===== src/rtl/sixteen_to_one_tdm_mux_pkg.sv =====
// rtl/sixteen_to_one_tdm_mux_pkg.sv - shared sizes and FSM state type for the 16:1 TDM mux
package tdm_mux_pkg;
   localparam int N_CH  = 16;
   localparam int SEL_W = $clog2(N_CH);

   typedef enum logic [1:0] {
      IDLE   = 2'd0,
      SCAN   = 2'd1,
      MANUAL = 2'd2
   } state_t;
endpackage


===== src/rtl/sixteen_to_one_tdm_mux_if.sv =====
// rtl/sixteen_to_one_tdm_mux_if.sv - channel inputs and beat handshake bundle of the 16:1 TDM mux
interface sixteen_to_one_tdm_mux_if;
   import tdm_mux_pkg::*;

   logic             en;
   logic             mode_manual;
   logic [SEL_W-1:0] man_sel;
   logic [N_CH-1:0]  ch_in;
   logic [N_CH-1:0]  ch_mask;
   logic             out_ready;
   logic             out_valid;
   logic             out_bit;
   logic [SEL_W-1:0] out_sel;
   logic             frame_start;
   logic             busy;

   modport master (
      output en, mode_manual, man_sel, ch_in, ch_mask, out_ready,
      input  out_valid, out_bit, out_sel, frame_start, busy
   );

   modport slave (
      input  en, mode_manual, man_sel, ch_in, ch_mask, out_ready,
      output out_valid, out_bit, out_sel, frame_start, busy
   );
endinterface


===== src/rtl/sixteen_to_one_tdm_mux_next_ch.sv =====
// rtl/sixteen_to_one_tdm_mux_next_ch.sv - priority search for the next enabled channel
module tdm_next_ch
   import tdm_mux_pkg::*;
(
   input  logic [N_CH-1:0]  i_mask,
   input  logic [SEL_W-1:0] i_cur,
   input  logic             i_first,
   output logic [SEL_W-1:0] o_nxt,
   output logic             o_none
);

   // Walking downwards lets the lowest qualifying bit win the last assignment.
   always_comb begin
      o_nxt  = '0;
      o_none = 1'b1;
      for (int i = N_CH - 1; i >= 0; i--) begin
         if (i_mask[i] && (i_first || (SEL_W'(i) > i_cur))) begin
            o_nxt  = SEL_W'(i);
            o_none = 1'b0;
         end
      end
   end

endmodule


===== src/rtl/sixteen_to_one_tdm_mux.sv =====
// rtl/sixteen_to_one_tdm_mux.sv - framed 16:1 time-division multiplexer with manual select mode
module sixteen_to_one_tdm_mux
   import tdm_mux_pkg::*;
(
   input  logic                     i_clk,
   input  logic                     i_rst_n,
   sixteen_to_one_tdm_mux_if.slave  io_bus
);

   state_t           r_state;
   logic [N_CH-1:0]  r_snap_d;
   logic [N_CH-1:0]  r_snap_m;
   logic             r_out_valid;
   logic             r_out_bit;
   logic [SEL_W-1:0] r_out_sel;
   logic             r_frame_start;
   logic             r_busy;

   logic [SEL_W-1:0] w_first_sel;
   logic             w_first_none;
   logic [SEL_W-1:0] w_adv_sel;
   logic             w_adv_none;
   logic             w_accept;
   logic             w_start_frame;

   // First beat of a fresh frame is searched on the live mask, advancing on the snapshot.
   tdm_next_ch u_first (
      .i_mask  (io_bus.ch_mask),
      .i_cur   ('0),
      .i_first (1'b1),
      .o_nxt   (w_first_sel),
      .o_none  (w_first_none)
   );

   tdm_next_ch u_adv (
      .i_mask  (r_snap_m),
      .i_cur   (r_out_sel),
      .i_first (1'b0),
      .o_nxt   (w_adv_sel),
      .o_none  (w_adv_none)
   );

   assign w_accept      = r_out_valid & io_bus.out_ready;
   assign w_start_frame = io_bus.en & ~w_first_none;

   always_ff @(posedge i_clk or negedge i_rst_n) begin
      if (!i_rst_n) begin
         r_state       <= IDLE;
         r_snap_d      <= '0;
         r_snap_m      <= '0;
         r_out_valid   <= 1'b0;
         r_out_bit     <= 1'b0;
         r_out_sel     <= '0;
         r_frame_start <= 1'b0;
         r_busy        <= 1'b0;
      end else begin
         case (r_state)
            IDLE: begin
               if (io_bus.mode_manual) begin
                  r_state <= MANUAL;
                  r_busy  <= 1'b1;
               end else if (w_start_frame) begin
                  r_snap_d      <= io_bus.ch_in;
                  r_snap_m      <= io_bus.ch_mask;
                  r_out_valid   <= 1'b1;
                  r_out_sel     <= w_first_sel;
                  r_out_bit     <= io_bus.ch_in[w_first_sel];
                  r_frame_start <= 1'b1;
                  r_state       <= SCAN;
                  r_busy        <= 1'b1;
               end
            end

            SCAN: begin
               if (w_accept) begin
                  if (!w_adv_none) begin
                     r_out_sel     <= w_adv_sel;
                     r_out_bit     <= r_snap_d[w_adv_sel];
                     r_frame_start <= 1'b0;
                  end else if (w_start_frame) begin
                     r_snap_d      <= io_bus.ch_in;
                     r_snap_m      <= io_bus.ch_mask;
                     r_out_sel     <= w_first_sel;
                     r_out_bit     <= io_bus.ch_in[w_first_sel];
                     r_frame_start <= 1'b1;
                  end else begin
                     r_out_valid   <= 1'b0;
                     r_frame_start <= 1'b0;
                     r_state       <= IDLE;
                     r_busy        <= 1'b0;
                  end
               end
            end

            MANUAL: begin
               if (!io_bus.mode_manual) begin
                  r_out_valid   <= 1'b0;
                  r_frame_start <= 1'b0;
                  r_state       <= IDLE;
                  r_busy        <= 1'b0;
               end else begin
                  r_out_bit     <= io_bus.ch_in[io_bus.man_sel];
                  r_out_sel     <= io_bus.man_sel;
                  r_out_valid   <= 1'b1;
                  r_frame_start <= 1'b0;
               end
            end

            default: begin
               r_state     <= IDLE;
               r_out_valid <= 1'b0;
               r_busy      <= 1'b0;
            end
         endcase
      end
   end

   assign io_bus.out_valid   = r_out_valid;
   assign io_bus.out_bit     = r_out_bit;
   assign io_bus.out_sel     = r_out_sel;
   assign io_bus.frame_start = r_frame_start;
   assign io_bus.busy        = r_busy;

endmodule


===== src/flat_wrapper.sv =====
// flat-port wrapper written by rule: the top's interface ports become plain ports
module sixteen_to_one_tdm_mux_flat import tdm_mux_pkg::*;
  (i_clk, i_rst_n, io_bus_en, io_bus_mode_manual, io_bus_man_sel, io_bus_ch_in, io_bus_ch_mask, io_bus_out_ready, io_bus_out_valid, io_bus_out_bit, io_bus_out_sel, io_bus_frame_start, io_bus_busy);
  sixteen_to_one_tdm_mux_if io_bus_i ();
  input  logic i_clk;
  input  logic i_rst_n;
  input wire logic [$bits(io_bus_i.en)-1:0] io_bus_en;
  input wire logic [$bits(io_bus_i.mode_manual)-1:0] io_bus_mode_manual;
  input wire logic [$bits(io_bus_i.man_sel)-1:0] io_bus_man_sel;
  input wire logic [$bits(io_bus_i.ch_in)-1:0] io_bus_ch_in;
  input wire logic [$bits(io_bus_i.ch_mask)-1:0] io_bus_ch_mask;
  input wire logic [$bits(io_bus_i.out_ready)-1:0] io_bus_out_ready;
  output wire logic [$bits(io_bus_i.out_valid)-1:0] io_bus_out_valid;
  output wire logic [$bits(io_bus_i.out_bit)-1:0] io_bus_out_bit;
  output wire logic [$bits(io_bus_i.out_sel)-1:0] io_bus_out_sel;
  output wire logic [$bits(io_bus_i.frame_start)-1:0] io_bus_frame_start;
  output wire logic [$bits(io_bus_i.busy)-1:0] io_bus_busy;
  assign io_bus_i.en = io_bus_en;
  assign io_bus_i.mode_manual = io_bus_mode_manual;
  assign io_bus_i.man_sel = io_bus_man_sel;
  assign io_bus_i.ch_in = io_bus_ch_in;
  assign io_bus_i.ch_mask = io_bus_ch_mask;
  assign io_bus_i.out_ready = io_bus_out_ready;
  assign io_bus_out_valid = io_bus_i.out_valid;
  assign io_bus_out_bit = io_bus_i.out_bit;
  assign io_bus_out_sel = io_bus_i.out_sel;
  assign io_bus_frame_start = io_bus_i.frame_start;
  assign io_bus_busy = io_bus_i.busy;
  sixteen_to_one_tdm_mux u_core (.i_clk(i_clk), .i_rst_n(i_rst_n), .io_bus(io_bus_i));
endmodule

===== config.mk =====
export PLATFORM = ihp-sg13g2
export DESIGN_NAME = sixteen_to_one_tdm_mux_flat
export DESIGN_NICKNAME = d
export VERILOG_FILES = /design/src/rtl/sixteen_to_one_tdm_mux_pkg.sv /design/src/rtl/sixteen_to_one_tdm_mux_if.sv /design/src/rtl/sixteen_to_one_tdm_mux_next_ch.sv /design/src/rtl/sixteen_to_one_tdm_mux.sv /design/src/flat_wrapper.sv
export SDC_FILE = /design/constraint.sdc
export NUM_CORES = 1
export LEC_CHECK = 0
export ABC_AREA = 1
export BUFFER_PORTS_ARGS = -buffer_cell sg13g2_buf_1
export CORE_MARGIN = 24
export CORE_UTILIZATION = 35
export DETAILED_ROUTE_END_ITERATION = 6
export MAX_ROUTING_LAYER = Metal4
export PLACE_DENSITY = 0.51
export SYNTH_ARGS = -nofsm -noshare
export SYNTH_HDL_FRONTEND = slang
export SYNTH_HIERARCHICAL = 1
export SYNTH_SLANG_ARGS = --single-unit
export TNS_END_PERCENT = 50

===== constraint.sdc =====
create_clock -name i_clk -period 2.3 [get_ports i_clk]
set_input_delay 0.345 -clock i_clk [delete_from_list [all_inputs] [get_ports i_clk]]
set_output_delay 0.345 -clock i_clk [all_outputs]
set_load 0.005 [all_outputs]

==> results of run 1 <==
stage by stage:
stage | utilization | setup slack, ns | area (um^2)
global placement | 0.387 | 0.199 | 6140
finish | 0.399 | 0.287 | 6330
global route | 0.399 | 0.0461 | 6330
detailed placement | 0.387 | 0.211 | 6140
CTS | 0.397 | 0.198 | 6310
floorplan | - | 0.623 | 5840
routing by layer:
metal   wire length (um)  up-vias  track usage
Metal1                 -     1663            -
Metal5                 0        -            -
Metal3              5970       22       0.0966
Metal2              6800     1315        0.137
Metal4               132        0            0
cells in the mapped netlist:
cell type    n
buf_16       2
buf_8        2
nor2_1      29
nor3_1       2
nor2b_2      1
o21ai_1     33
or2_1        2
a22oi_1      3
a21oi_2      2
nand3_1     51
nand2_2     20
tiehi        1
nand2b_1    17
nand2_1    117
mux2_1      17
a21o_1       2
nand4_1      1
a21oi_1     24
nor2_2       5
tielo        1
and3_1       1
inv_2        6
inv_4        2
a221oi_1     1
buf_4        2
buf_2        3
dfrbpq_1    42
nor2b_1     10
inv_1       60
worst min-delay path by stage:
stage                     depth (start not counted)             endpoint  slack [ns]           startpoint
after CTS                                         2    u_core/r_state[0]        0.28   io_bus_mode_manual
after global placement                            2  u_core/r_snap_d[15]        0.28  u_core/r_snap_d[15]
final                                             2  u_core/r_snap_d[11]        0.29  u_core/r_snap_d[11]
after floorplan                                   2  u_core/r_snap_d[10]        0.26  u_core/r_snap_d[10]
after global routing                              2    u_core/r_state[0]        0.28   io_bus_mode_manual
after detailed placement                          2  u_core/r_snap_d[11]        0.28  u_core/r_snap_d[11]
power groups by stage:
stage / logic (mW) / registers (mW) / clock network, mW
floorplan: 0.818 / 1.46 / 0
global placement: 1.07 / 1.51 / 0
detailed placement: 1.07 / 1.51 / 0
CTS: 1.08 / 1.50 / 0.346
global route: 1.25 / 1.52 / 0.373
finish: 1.10 / 1.49 / 0.332
sequential cells by signal (all words and copies together), names as in the netlist:
register / flops
u_core/r_snap_d: 16
u_core/r_snap_m: 16
u_core/io_bus.out_sel: 4
u_core/r_state: 2
u_core/io_bus.busy: 1
u_core/io_bus.frame_start: 1
u_core/io_bus.out_bit: 1
u_core/io_bus.out_valid: 1
timing repair:
item	CTS	global route
resized for setup	0	1
hold buffers	0	0
setup endpoints to repair	0	1
setup buffers	0	2
final cells by class:
type,instances,area (um^2)
sequential,42,2060
clock inverter,6,32.7
tie,22,160
multi-input combinational,338,3040
inverter,68,392
clock buffer,9,131
timing repair buffer,69,508
fill,1097,9540
worst max-delay path, cell delays in order (launching register included):
cell and delay (ns):
dfrbpq_1 0.24, inv_1 0.06, nor2_2 0.11, inv_1 0.12, o21ai_1 0.16, nand2_1 0.10, nor2_1 0.13, nand2b_1 0.09
a21oi_2 0.13, buf_1 0.20, nor2_1 0.07, nor2_1 0.06, nand2_1 0.06, nand3_1 0.05, nand3_1 0.08, nand2_1 0.05
nand2_1 0.05, nand2_1 0.04, nor2b_1 0.03, nor2b_1 0.04
cell families (layout without fill, tap and decap cells):
kind of cell,count (synthesis),in the layout
other,2,22
DFF,42,42
muxes,17,17
buffers and inverters,77,152
and+or+nand+nor,256,256
AOI/OAI and AO/OA,65,65
==> metrics.md, run 1 <==
| Metric | Value |
|---|---|
| Status | completed |
| Setup_tns | 0 ns |
| Comb pwr share | 0.376 |
| Final Cycle Share | 0.875 |
| Syn Inst Count | 459 |
| Crit path launch | u_core/io_bus.out_sel[3] |
| Power share of the sequential group | 0.510 |
| Via count | 3000 |
| Max Root-Sink Buffers | 2 |
| Height of the die | 176 um |
| Max-fanout violation count | 0 |
| Routed WL per cell | 23.3 um |
| Initial DRT Pass Iterations | 6 |
| Synth top area share | 0.361 |
| Sequential share of the synthesized area | 0.361 |
| DR vias/cell | 5.42 |
| Worst endpoint required time | 2.41 ns |
| YS warnings | 6 |
| Internal power | 1.98 mW |
| Non-filler cells in the finished layout | 554 |
| Tot GR Track Use | 0.0795 |
| Avg Inst Size Synth | 12.4 um^2 |
| Sw frac | 0.321 |
| Leak Pwr | 604 nW |
| Xor and xnor area share after synthesis | 0 |
| Vias in the first global route | 3183 |
| Commonest cells after routing, fill and taps aside | nand2_1, buf_1, inv_1, nand3_1, dfrbpq_1 |
| Net Switching | 0.940 mW |
| Core Area | 0.0159 mm^2 |
| Post-synthesis mux area share | 0.0541 |
| Worst slew pin tran | 0.268 ns |
| Die area | 0.0308 mm^2 |
| Share of cells above drive strength 1 | 0.0848 |
| TritonCTS Buffers | 9 |
| Overall power | 2.92 mW |
| Clock group share of total power | 0.114 |
| RR Startpoint | u_core/io_bus.out_sel[3] |
| Row Count | 33 |
| RSZ-0062 raised after global routing | no |
| Max IR drop VDD | 5470 uV |
| First-pass GRT wire length | 20.0 mm |
| Root buf cell | buf_4 |
| Min cycle time layout | 2.01 ns |
| Clock Pin Slew Worst Setup and Hold Paths | 0.04 ns |
| Arrival time at the worst endpoint | 2.12 ns |
| Mapped Area | 0.00570 mm^2 |
| Power Dens Cells | 462 mW/mm^2 |
| Tap cell count | 0 |
| Setup violators final | 0 |
| Crit path capture type | flop |
| Final wirelength | 12.9 mm |
| Crit Path Class | flop to flop |
| Largest net degree at the start of global routing | 9 |
| Post-synthesis compound-gate area fraction | 0.109 |
| HPWL Detailed | 10.7 mm |
| CP Launch Type | flop |
| CTS tree | built |
| Final GP Congestion | 0.619 |
| Synth area leader | dfrbpq_1 |
| Critical Path Sink | u_core/io_bus.out_bit |
| Port buffer count | 48 |
| Drt drc | 0 |
| #FFs+latches synth | 42 |
| Chip Width | 176 um |
| Final Max Tran Viols | 0 |
| I/O pins | 49 |
| Slew headroom | 0.893 |
| Final Skew | 0.00571 ns |
| Reg2reg end | u_core/io_bus.out_bit |
| Hold slack | 0.292 ns |
| Clock sink count | 42 |
| Post-synthesis simple-gate area fraction | 0.371 |
| Max Freq | 0.497 GHz |
| Initial core utilization | 0.359 |
| Diode count | 0 |
| Area Growth Syn to Fin | 11.0% |
| H-tree Lvls | 3 |
| Synth area leaders | dfrbpq_1, nand2_1, nand3_1, inv_1, mux2_1 |
| Final Hold Vio Count | 0 |
| Post-DRT Antenna Nets | 0 |
| Worst skew pair latency | 0.23 ns |
| Reg2reg path depth | 19 |
| Initial antenna violation count | 0 |
| Maxcap violations | 0 |
| Total gr overflow | 0 |
| Register-to-Register Setup Slack | 0.29 ns |
| Nets | 591 |
| Placed Instances | 537 |
| Worst-path maximum fanout | 7 |
| Synth unique cells | 29 |
| Largest family of logic cells by synthesized area | simple AND/OR/NAND/NOR gates |
| Worst Hold Class | flop to flop |
| Commonest non-fill, non-tap cell in the layout | nand2_1 |
| Iteration-0 DRC Markers | 116 |
Power figures use the tool's default switching activity.
==> run 2: changes to the inputs <==
--- a/config.mk
+++ b/config.mk
@@ -5,7 +5,6 @@
 export SDC_FILE = /design/constraint.sdc
 export NUM_CORES = 1
 export LEC_CHECK = 0
-export ABC_AREA = 1
 export BUFFER_PORTS_ARGS = -buffer_cell sg13g2_buf_1
 export CORE_MARGIN = 24
 export CORE_UTILIZATION = 35
==> run 2 against run 1 <==
Net effect:
- largest cell class unchanged
- highest routed layer unchanged
- die area rose by 2.0%
- wire length fell by 3.3%
- sequential share of layout area fell by 0.71 points
- critical path type unchanged
- final cell count fell by 16%
- critical path depth fell by 6
- synthesized cell count fell by 21%
==> metrics.md, run 2 <==
| Metric | Value |
|---|---|
| Mapped Area | 0.00585 mm^2 |
| Arrival time at the worst endpoint | 2.25 ns |
| Row Count | 33 |
| Status | completed |
| YS warnings | 6 |
| Clock sink count | 42 |
| Vias in the first global route | 3155 |
| Max IR drop VDD | 7350 uV |
| Clock group share of total power | 0.102 |
| DR vias/cell | 6.21 |
| Slew headroom | 0.855 |
| Diode count | 0 |
| Worst endpoint required time | 2.42 ns |
| Reg2reg path depth | 13 |
| Power Dens Cells | 491 mW/mm^2 |
| Routed WL per cell | 26.8 um |
| Sw frac | 0.299 |
| Final Max Tran Viols | 0 |
| I/O pins | 49 |
| Largest net degree at the start of global routing | 11 |
| Most used routing layer | Metal2 |
| Height of the die | 177 um |
| Power share of the sequential group | 0.514 |
| Worst-path maximum fanout | 8 |
| Non-filler cells in the finished layout | 465 |
| Critical Path Most Common Cell | nor2b_2 |
| Largest delay share family, worst path | simple AND/OR/NAND/NOR gates |
| Net Switching | 0.952 mW |
| Maxcap violations | 0 |
| Max-fanout violation count | 0 |
| GR Util Metal3 | 0.0981 |
| Commonest cells after routing, fill and taps aside | buf_1, dfrbpq_1, mux2_1, o21ai_1 |
| Final Hold Vio Count | 0 |
| CP bufs+invs | 2 |
| Port buffer count | 48 |
| Tot GR Track Use | 0.0781 |
| Post-DRT Antenna Nets | 0 |
| Comb pwr share | 0.383 |
| Root buf cell | buf_4 |
| Max Freq | 0.470 GHz |
| Most common flop cell mapped by yosys | dfrbpq_1 |
| TritonCTS Buffers | 9 |
| Total gr overflow | 0 |
| Setup_tns | 0 ns |
| Final Cycle Share | 0.924 |
| Finished Core Util | 0.402 |
| Synth area leaders | dfrbpq_1, mux2_1, o21ai_1, mux4_1, a221oi_1 |
| Cell with the most instances after synthesis | dfrbpq_1 |
| Internal power | 2.23 mW |
| Synth cell count leaders | dfrbpq_1, mux2_1, o21ai_1 |
| Worst path cell trace | buf_2, a21oi_1, o21ai_1, nand2_1, nor2_1, nor2b_2, nor2b_2, nor2_2, a21oi_2, nor2b_2, nor2b_2, buf_1, mux2_2 |
| Clock Pin Slew Worst Setup and Hold Paths | 0.05 ns |
| Share of cells above drive strength 1 | 0.0667 |
| Initial DRT Pass Iterations | 4 |
| Tap cell count | 0 |
| Placed Instances | 446 |
| Avg Inst Size Synth | 16.2 um^2 |
| Iteration-0 DRC Markers | 204 |
| Leak Pwr | 620 nW |
| Worst skew pair latency | 0.23 ns |
| First-pass GRT wire length | 20.2 mm |
| GR Util Metal4 | 0 |
| H-tree Lvls | 3 |
| Synth top area share | 0.352 |
| Final Skew | 0.00461 ns |
| Metal2 Track Usage GR | 0.130 |
| Crit-path max cell delay | 0.24 ns |
| Synth area leader | dfrbpq_1 |
| Critical path depth in cells | 13 |
| Via count | 2888 |
| Initial core utilization | 0.363 |
| Final GP Congestion | 0.653 |
| Min cycle time layout | 2.13 ns |
| Worst Hold Class | flop to flop |
| Nets | 502 |
| Drt drc | 0 |
| Sequential share of the synthesized area | 0.352 |
| Worst slew pin tran | 0.364 ns |
| Area Growth Syn to Fin | 10.7% |
| Commonest non-fill, non-tap cell in the layout | buf_1 |
| Final wirelength | 12.5 mm |
| Setup violators final | 0 |
| Die area | 0.0314 mm^2 |
| CP Launch Type | flop |
| CTS tree | built |
| Syn Inst Count | 361 |
| Chip Width | 177 um |
| #FFs+latches synth | 42 |
| Synth unique cells | 38 |
| HPWL Detailed | 10.2 mm |
| Crit path capture type | flop |
| RSZ-0062 raised after global routing | yes |
| Max Root-Sink Buffers | 2 |
| Crit Path Class | flop to flop |
| Initial antenna violation count | 0 |
| Slowest cell on crit path | dfrbpq_2 |
| Core Area | 0.0161 mm^2 |
| Hold depth | 2 |
run 2: cell count changes in the layout (fill, tap and decap cells not counted), sizes merged, moves of 7 or more:
| cell | delta |
|---|---|
| a21o | +9 |
| a221oi | +17 |
| and2 | +7 |
| buf | +10 |
| inv | -48 |
| mux2 | +21 |
| mux4 | +8 |
| nand2 | -112 |
| nand3 | -45 |
| nor2 | -10 |
| or2 | +9 |
| tielo | +8 |
run 2: logic make-up after synthesis:
group / Yosys count / synth area share
XOR/XNOR: 1 / 0.00248
other: 2 / 0.00248
buffers and inverters: 36 / 0.0769
flip-flops: 42 / 0.352
AND/OR/NAND/NOR: 139 / 0.222
AO/OA/AOI/OAI: 95 / 0.174
multiplexers: 46 / 0.170
run 2: power groups by stage:
| stage | logic, mW | clock network [mW] | registers (mW) |
|---|---|---|---|
| floorplan | 0.952 | 0 | 1.60 |
| global placement | 1.19 | 0 | 1.65 |
| detailed placement | 1.19 | 0 | 1.65 |
| CTS | 1.20 | 0.344 | 1.64 |
| global route | 1.36 | 0.377 | 1.68 |
| finish | 1.22 | 0.325 | 1.64 |
run 2: what timing repair did:
| action | 4_1_cts | 5_1_grt |
|---|---|---|
| hold buffers | 0 | 0 |
| setup buffers | 0 | 4 |
| resized for setup | 0 | 6 |
| setup endpoints to repair | 0 | 31 |
run 2: worst reg2reg max path: cells and delay by family, from the launching register on:
family | cells | stage delay, ns
and+or+nand+nor | 7 | 0.88
muxes | 1 | 0.22
buffers and inverters | 2 | 0.37
AOI/OAI and AO/OA | 3 | 0.32
DFF | 1 | 0.24
run 2: final cells by class:
class / instances / area [um^2]
tie: 28 / 203
multi-input combinational: 281 / 3340
fill: 1060 / 9630
clock inverter: 6 / 32.7
timing repair buffer: 79 / 602
sequential: 42 / 2060
clock buffer: 9 / 131
inverter: 20 / 109
run 2: final timing paths:
check                                           from                   endpoint  slack, ns
setup / recovery            u_core/io_bus.out_sel[1]        u_core/r_snap_m[15]       0.17
hold / removal             u_core/io_bus.frame_start  u_core/io_bus.frame_start       0.29
setup reg to reg            u_core/io_bus.out_sel[1]        u_core/r_snap_m[15]       0.17
hold reg to reg            u_core/io_bus.frame_start  u_core/io_bus.frame_start       0.29
max in group asynchronous                    i_rst_n         u_core/r_snap_d[5]       1.46
min in group asynchronous                    i_rst_n         u_core/r_snap_m[7]       0.49
run 2: through the flow:
step / hold WS [ns] / power [mW] / area, um^2 / setup WS, ns
floorplan: 0.272 / 2.55 / 6040 / 0.461
global placement: 0.284 / 2.84 / 6270 / 0.121
detailed placement: 0.281 / 2.84 / 6270 / 0.0771
CTS: 0.293 / 3.18 / 6430 / 0.0504
global route: 0.288 / 3.42 / 6480 / -0.00985
finish: 0.290 / 3.18 / 6480 / 0.174
run 2: metal layers:
metal	share of wire	wire, um
Metal2	0.50	6270
Metal3	0.49	6070
Metal4	0.011	132
Metal5	0	0
==> run 3: changes to the inputs <==
--- a/config.mk
+++ b/config.mk
@@ -5,11 +5,12 @@
 export SDC_FILE = /design/constraint.sdc
 export NUM_CORES = 1
 export LEC_CHECK = 0
+export ABC_AREA = 1
 export BUFFER_PORTS_ARGS = -buffer_cell sg13g2_buf_1
 export CORE_MARGIN = 24
 export CORE_UTILIZATION = 35
 export DETAILED_ROUTE_END_ITERATION = 6
-export MAX_ROUTING_LAYER = Metal4
+export GPL_ROUTABILITY_DRIVEN = 1
 export PLACE_DENSITY = 0.51
 export SYNTH_ARGS = -nofsm -noshare
 export SYNTH_HDL_FRONTEND = slang
==> run 3 against run 2 <==
Net effect:
- utilization decreased by 0.35 points
- final area decreased by 2.4%
- total power decreased by 8.2%
- final cell count increased by 19%
- clock-buffer cell count unchanged
- worst setup slack improved by 0.097 ns
- die area decreased by 1.9%
- hold slack improved by 0.0016 ns
- sequential share of layout area increased by 0.71 points
- combinational power decreased by 9.8%
- critical path type unchanged
==> metrics.md, run 3 (synthesis results as in run 1) <==
| Metric | Value |
|---|---|
| Final Skew | 0.00482 ns |
| CP Launch Type | flop |
| Setup_tns | 0 ns |
| Height of the die | 176 um |
| Port buffer count | 48 |
| Commonest non-fill, non-tap cell in the layout | nand2_1 |
| Hold buffers post-CTS | 0 |
| Final wirelength | 12.9 mm |
| Setup violators final | 0 |
| TritonCTS Buffers | 9 |
| Tap cell count | 0 |
| Vias in the first global route | 3178 |
| Max Root-Sink Buffers | 2 |
| DR vias/cell | 5.48 |
| Overall power | 2.92 mW |
| Comb pwr share | 0.377 |
| Power share of the sequential group | 0.510 |
| H-tree Lvls | 3 |
| Max Freq | 0.493 GHz |
| Die area | 0.0308 mm^2 |
| Arrival time at the worst endpoint | 2.15 ns |
| Fill cells | 1097 |
| Metal3 WL | 5.95 mm |
| Crit Path Class | flop to flop |
| Final GP Congestion | 0.500 |
| CTS tree | built |
| Worst endpoint required time | 2.42 ns |
| Post-DRT Antenna Nets | 0 |
| HPWL Detailed | 10.7 mm |
| Iteration-0 DRC Markers | 115 |
| Hold slack | 0.292 ns |
| Initial DRT Pass Iterations | 4 |
| Metal2 Routed Length | 6.76 mm |
| Leak Pwr | 604 nW |
| Status | completed |
| Commonest cells after routing, fill and taps aside | nand2_1, buf_1, inv_1, nand3_1, dfrbpq_1 |
| Final Hold Vio Count | 0 |
| Internal power | 1.98 mW |
| Final Cycle Share | 0.882 |
| I/O pins | 49 |
| Via count | 3038 |
| Net Switching | 0.941 mW |
| RSZ-0062 raised after global routing | no |
| Final Max Tran Viols | 0 |
| Initial antenna violation count | 0 |
| Max-fanout violation count | 0 |
| Power Dens Cells | 462 mW/mm^2 |
| Core Area | 0.0159 mm^2 |
| Clock group share of total power | 0.113 |
| Initial core utilization | 0.359 |
| Worst-path maximum fanout | 7 |
| Largest net degree at the start of global routing | 9 |
| DR WL Metal4 | 153 um |
| Crit path capture type | flop |
| First-pass GRT wire length | 19.9 mm |
| Max IR drop VDD | 5510 uV |
| Worst slew pin tran | 0.272 ns |
| Nets | 591 |
| Share of cells above drive strength 1 | 0.0848 |
| Tot GR Track Use | 0.0572 |
| Chip Width | 176 um |
| Root buf cell | buf_4 |
| Drt drc | 0 |
| Sw frac | 0.322 |
| Total gr overflow | 0 |
| Routed WL per cell | 23.3 um |
| Worst Hold Class | flop to flop |
| Row Count | 33 |
| Clock Pin Slew Worst Setup and Hold Paths | 0.05 ns |
| Min cycle time layout | 2.03 ns |
| Slew headroom | 0.891 |
| Maxcap violations | 0 |
| Clock sink count | 42 |
| Area Growth Syn to Fin | 11.0% |
| Worst skew pair latency | 0.23 ns |
| Diode count | 0 |
[run 3: worst paths after layout]
| kind | start | to | slack, ns | cells after the start |
|---|---|---|---|---|
| min | u_core/r_snap_d[11] | u_core/r_snap_d[11] | 0.29 | 2 |
| min in group asynchronous | i_rst_n | u_core/io_bus.frame_start | 0.47 | 1 |
| max in group asynchronous | i_rst_n | u_core/r_snap_m[11] | 1.29 | 3 |
| min reg2reg | u_core/r_snap_d[11] | u_core/r_snap_d[11] | 0.29 | 2 |
| max reg2reg | u_core/io_bus.out_sel[3] | u_core/io_bus.out_bit | 0.27 | 18 |
| max | u_core/io_bus.out_sel[3] | u_core/io_bus.out_bit | 0.27 | 18 |
[run 3: layout make-up]
cell class,instances,area [um^2],share of cell area
tie cells,22,160,0.0252
clock buffers,9,131,0.0207
inverters,68,392,0.0620
multi-input cells,338,3040,0.481
repair buffers,69,508,0.0803
flip-flops and latches,42,2060,0.325
clock inverters,6,32.7,0.00516
[run 3: per-stage QoR]
step                       util  worst slack (ns)  std cells  instance area (um^2)
after floorplan               -             0.623        479                  5840
after global placement    0.387             0.199        537                  6140
after detailed placement  0.387             0.211        537                  6140
after CTS                 0.397             0.198        552                  6310
after global routing      0.399            0.0461        554                  6330
final                     0.399             0.271        554                  6330
[run 3: power by group through the flow]
stage / sequential (mW) / clock, mW / combinational [mW]
after floorplan: 1.46 / 0 / 0.818
after global placement: 1.51 / 0 / 1.07
after detailed placement: 1.51 / 0 / 1.07
after CTS: 1.50 / 0.346 / 1.08
after global routing: 1.52 / 0.373 / 1.25
final: 1.49 / 0.331 / 1.10
[run 3: critical path: stages (launching register included)]
cell and delay (ns):
dfrbpq_1 0.24, inv_1 0.06, nor2_2 0.12, inv_1 0.12, o21ai_1 0.16, nand2_1 0.10
nor2_1 0.13, nand2b_1 0.09, a21oi_2 0.14, buf_1 0.21, nand2b_1 0.12, nand2_1 0.06
nand3_1 0.08, nand3_1 0.06, nand2_1 0.06, nand2_1 0.04, nand2_1 0.05, nor2b_1 0.06
nor2b_1 0.03
[run 3: layer usage]
layer   track usage  vias to the layer above  part of all wire
Metal1            -                     1665                 -
Metal2        0.136                     1332              0.52
Metal3       0.0967                       35              0.46
Metal4            0                        6             0.012
Metal5            0                        -            0.0012
[run 3: timing repair]
action,4_1_cts,5_1_grt
gates resized for setup,0,1
endpoints found under the setup margin,0,1
setup buffers,0,2
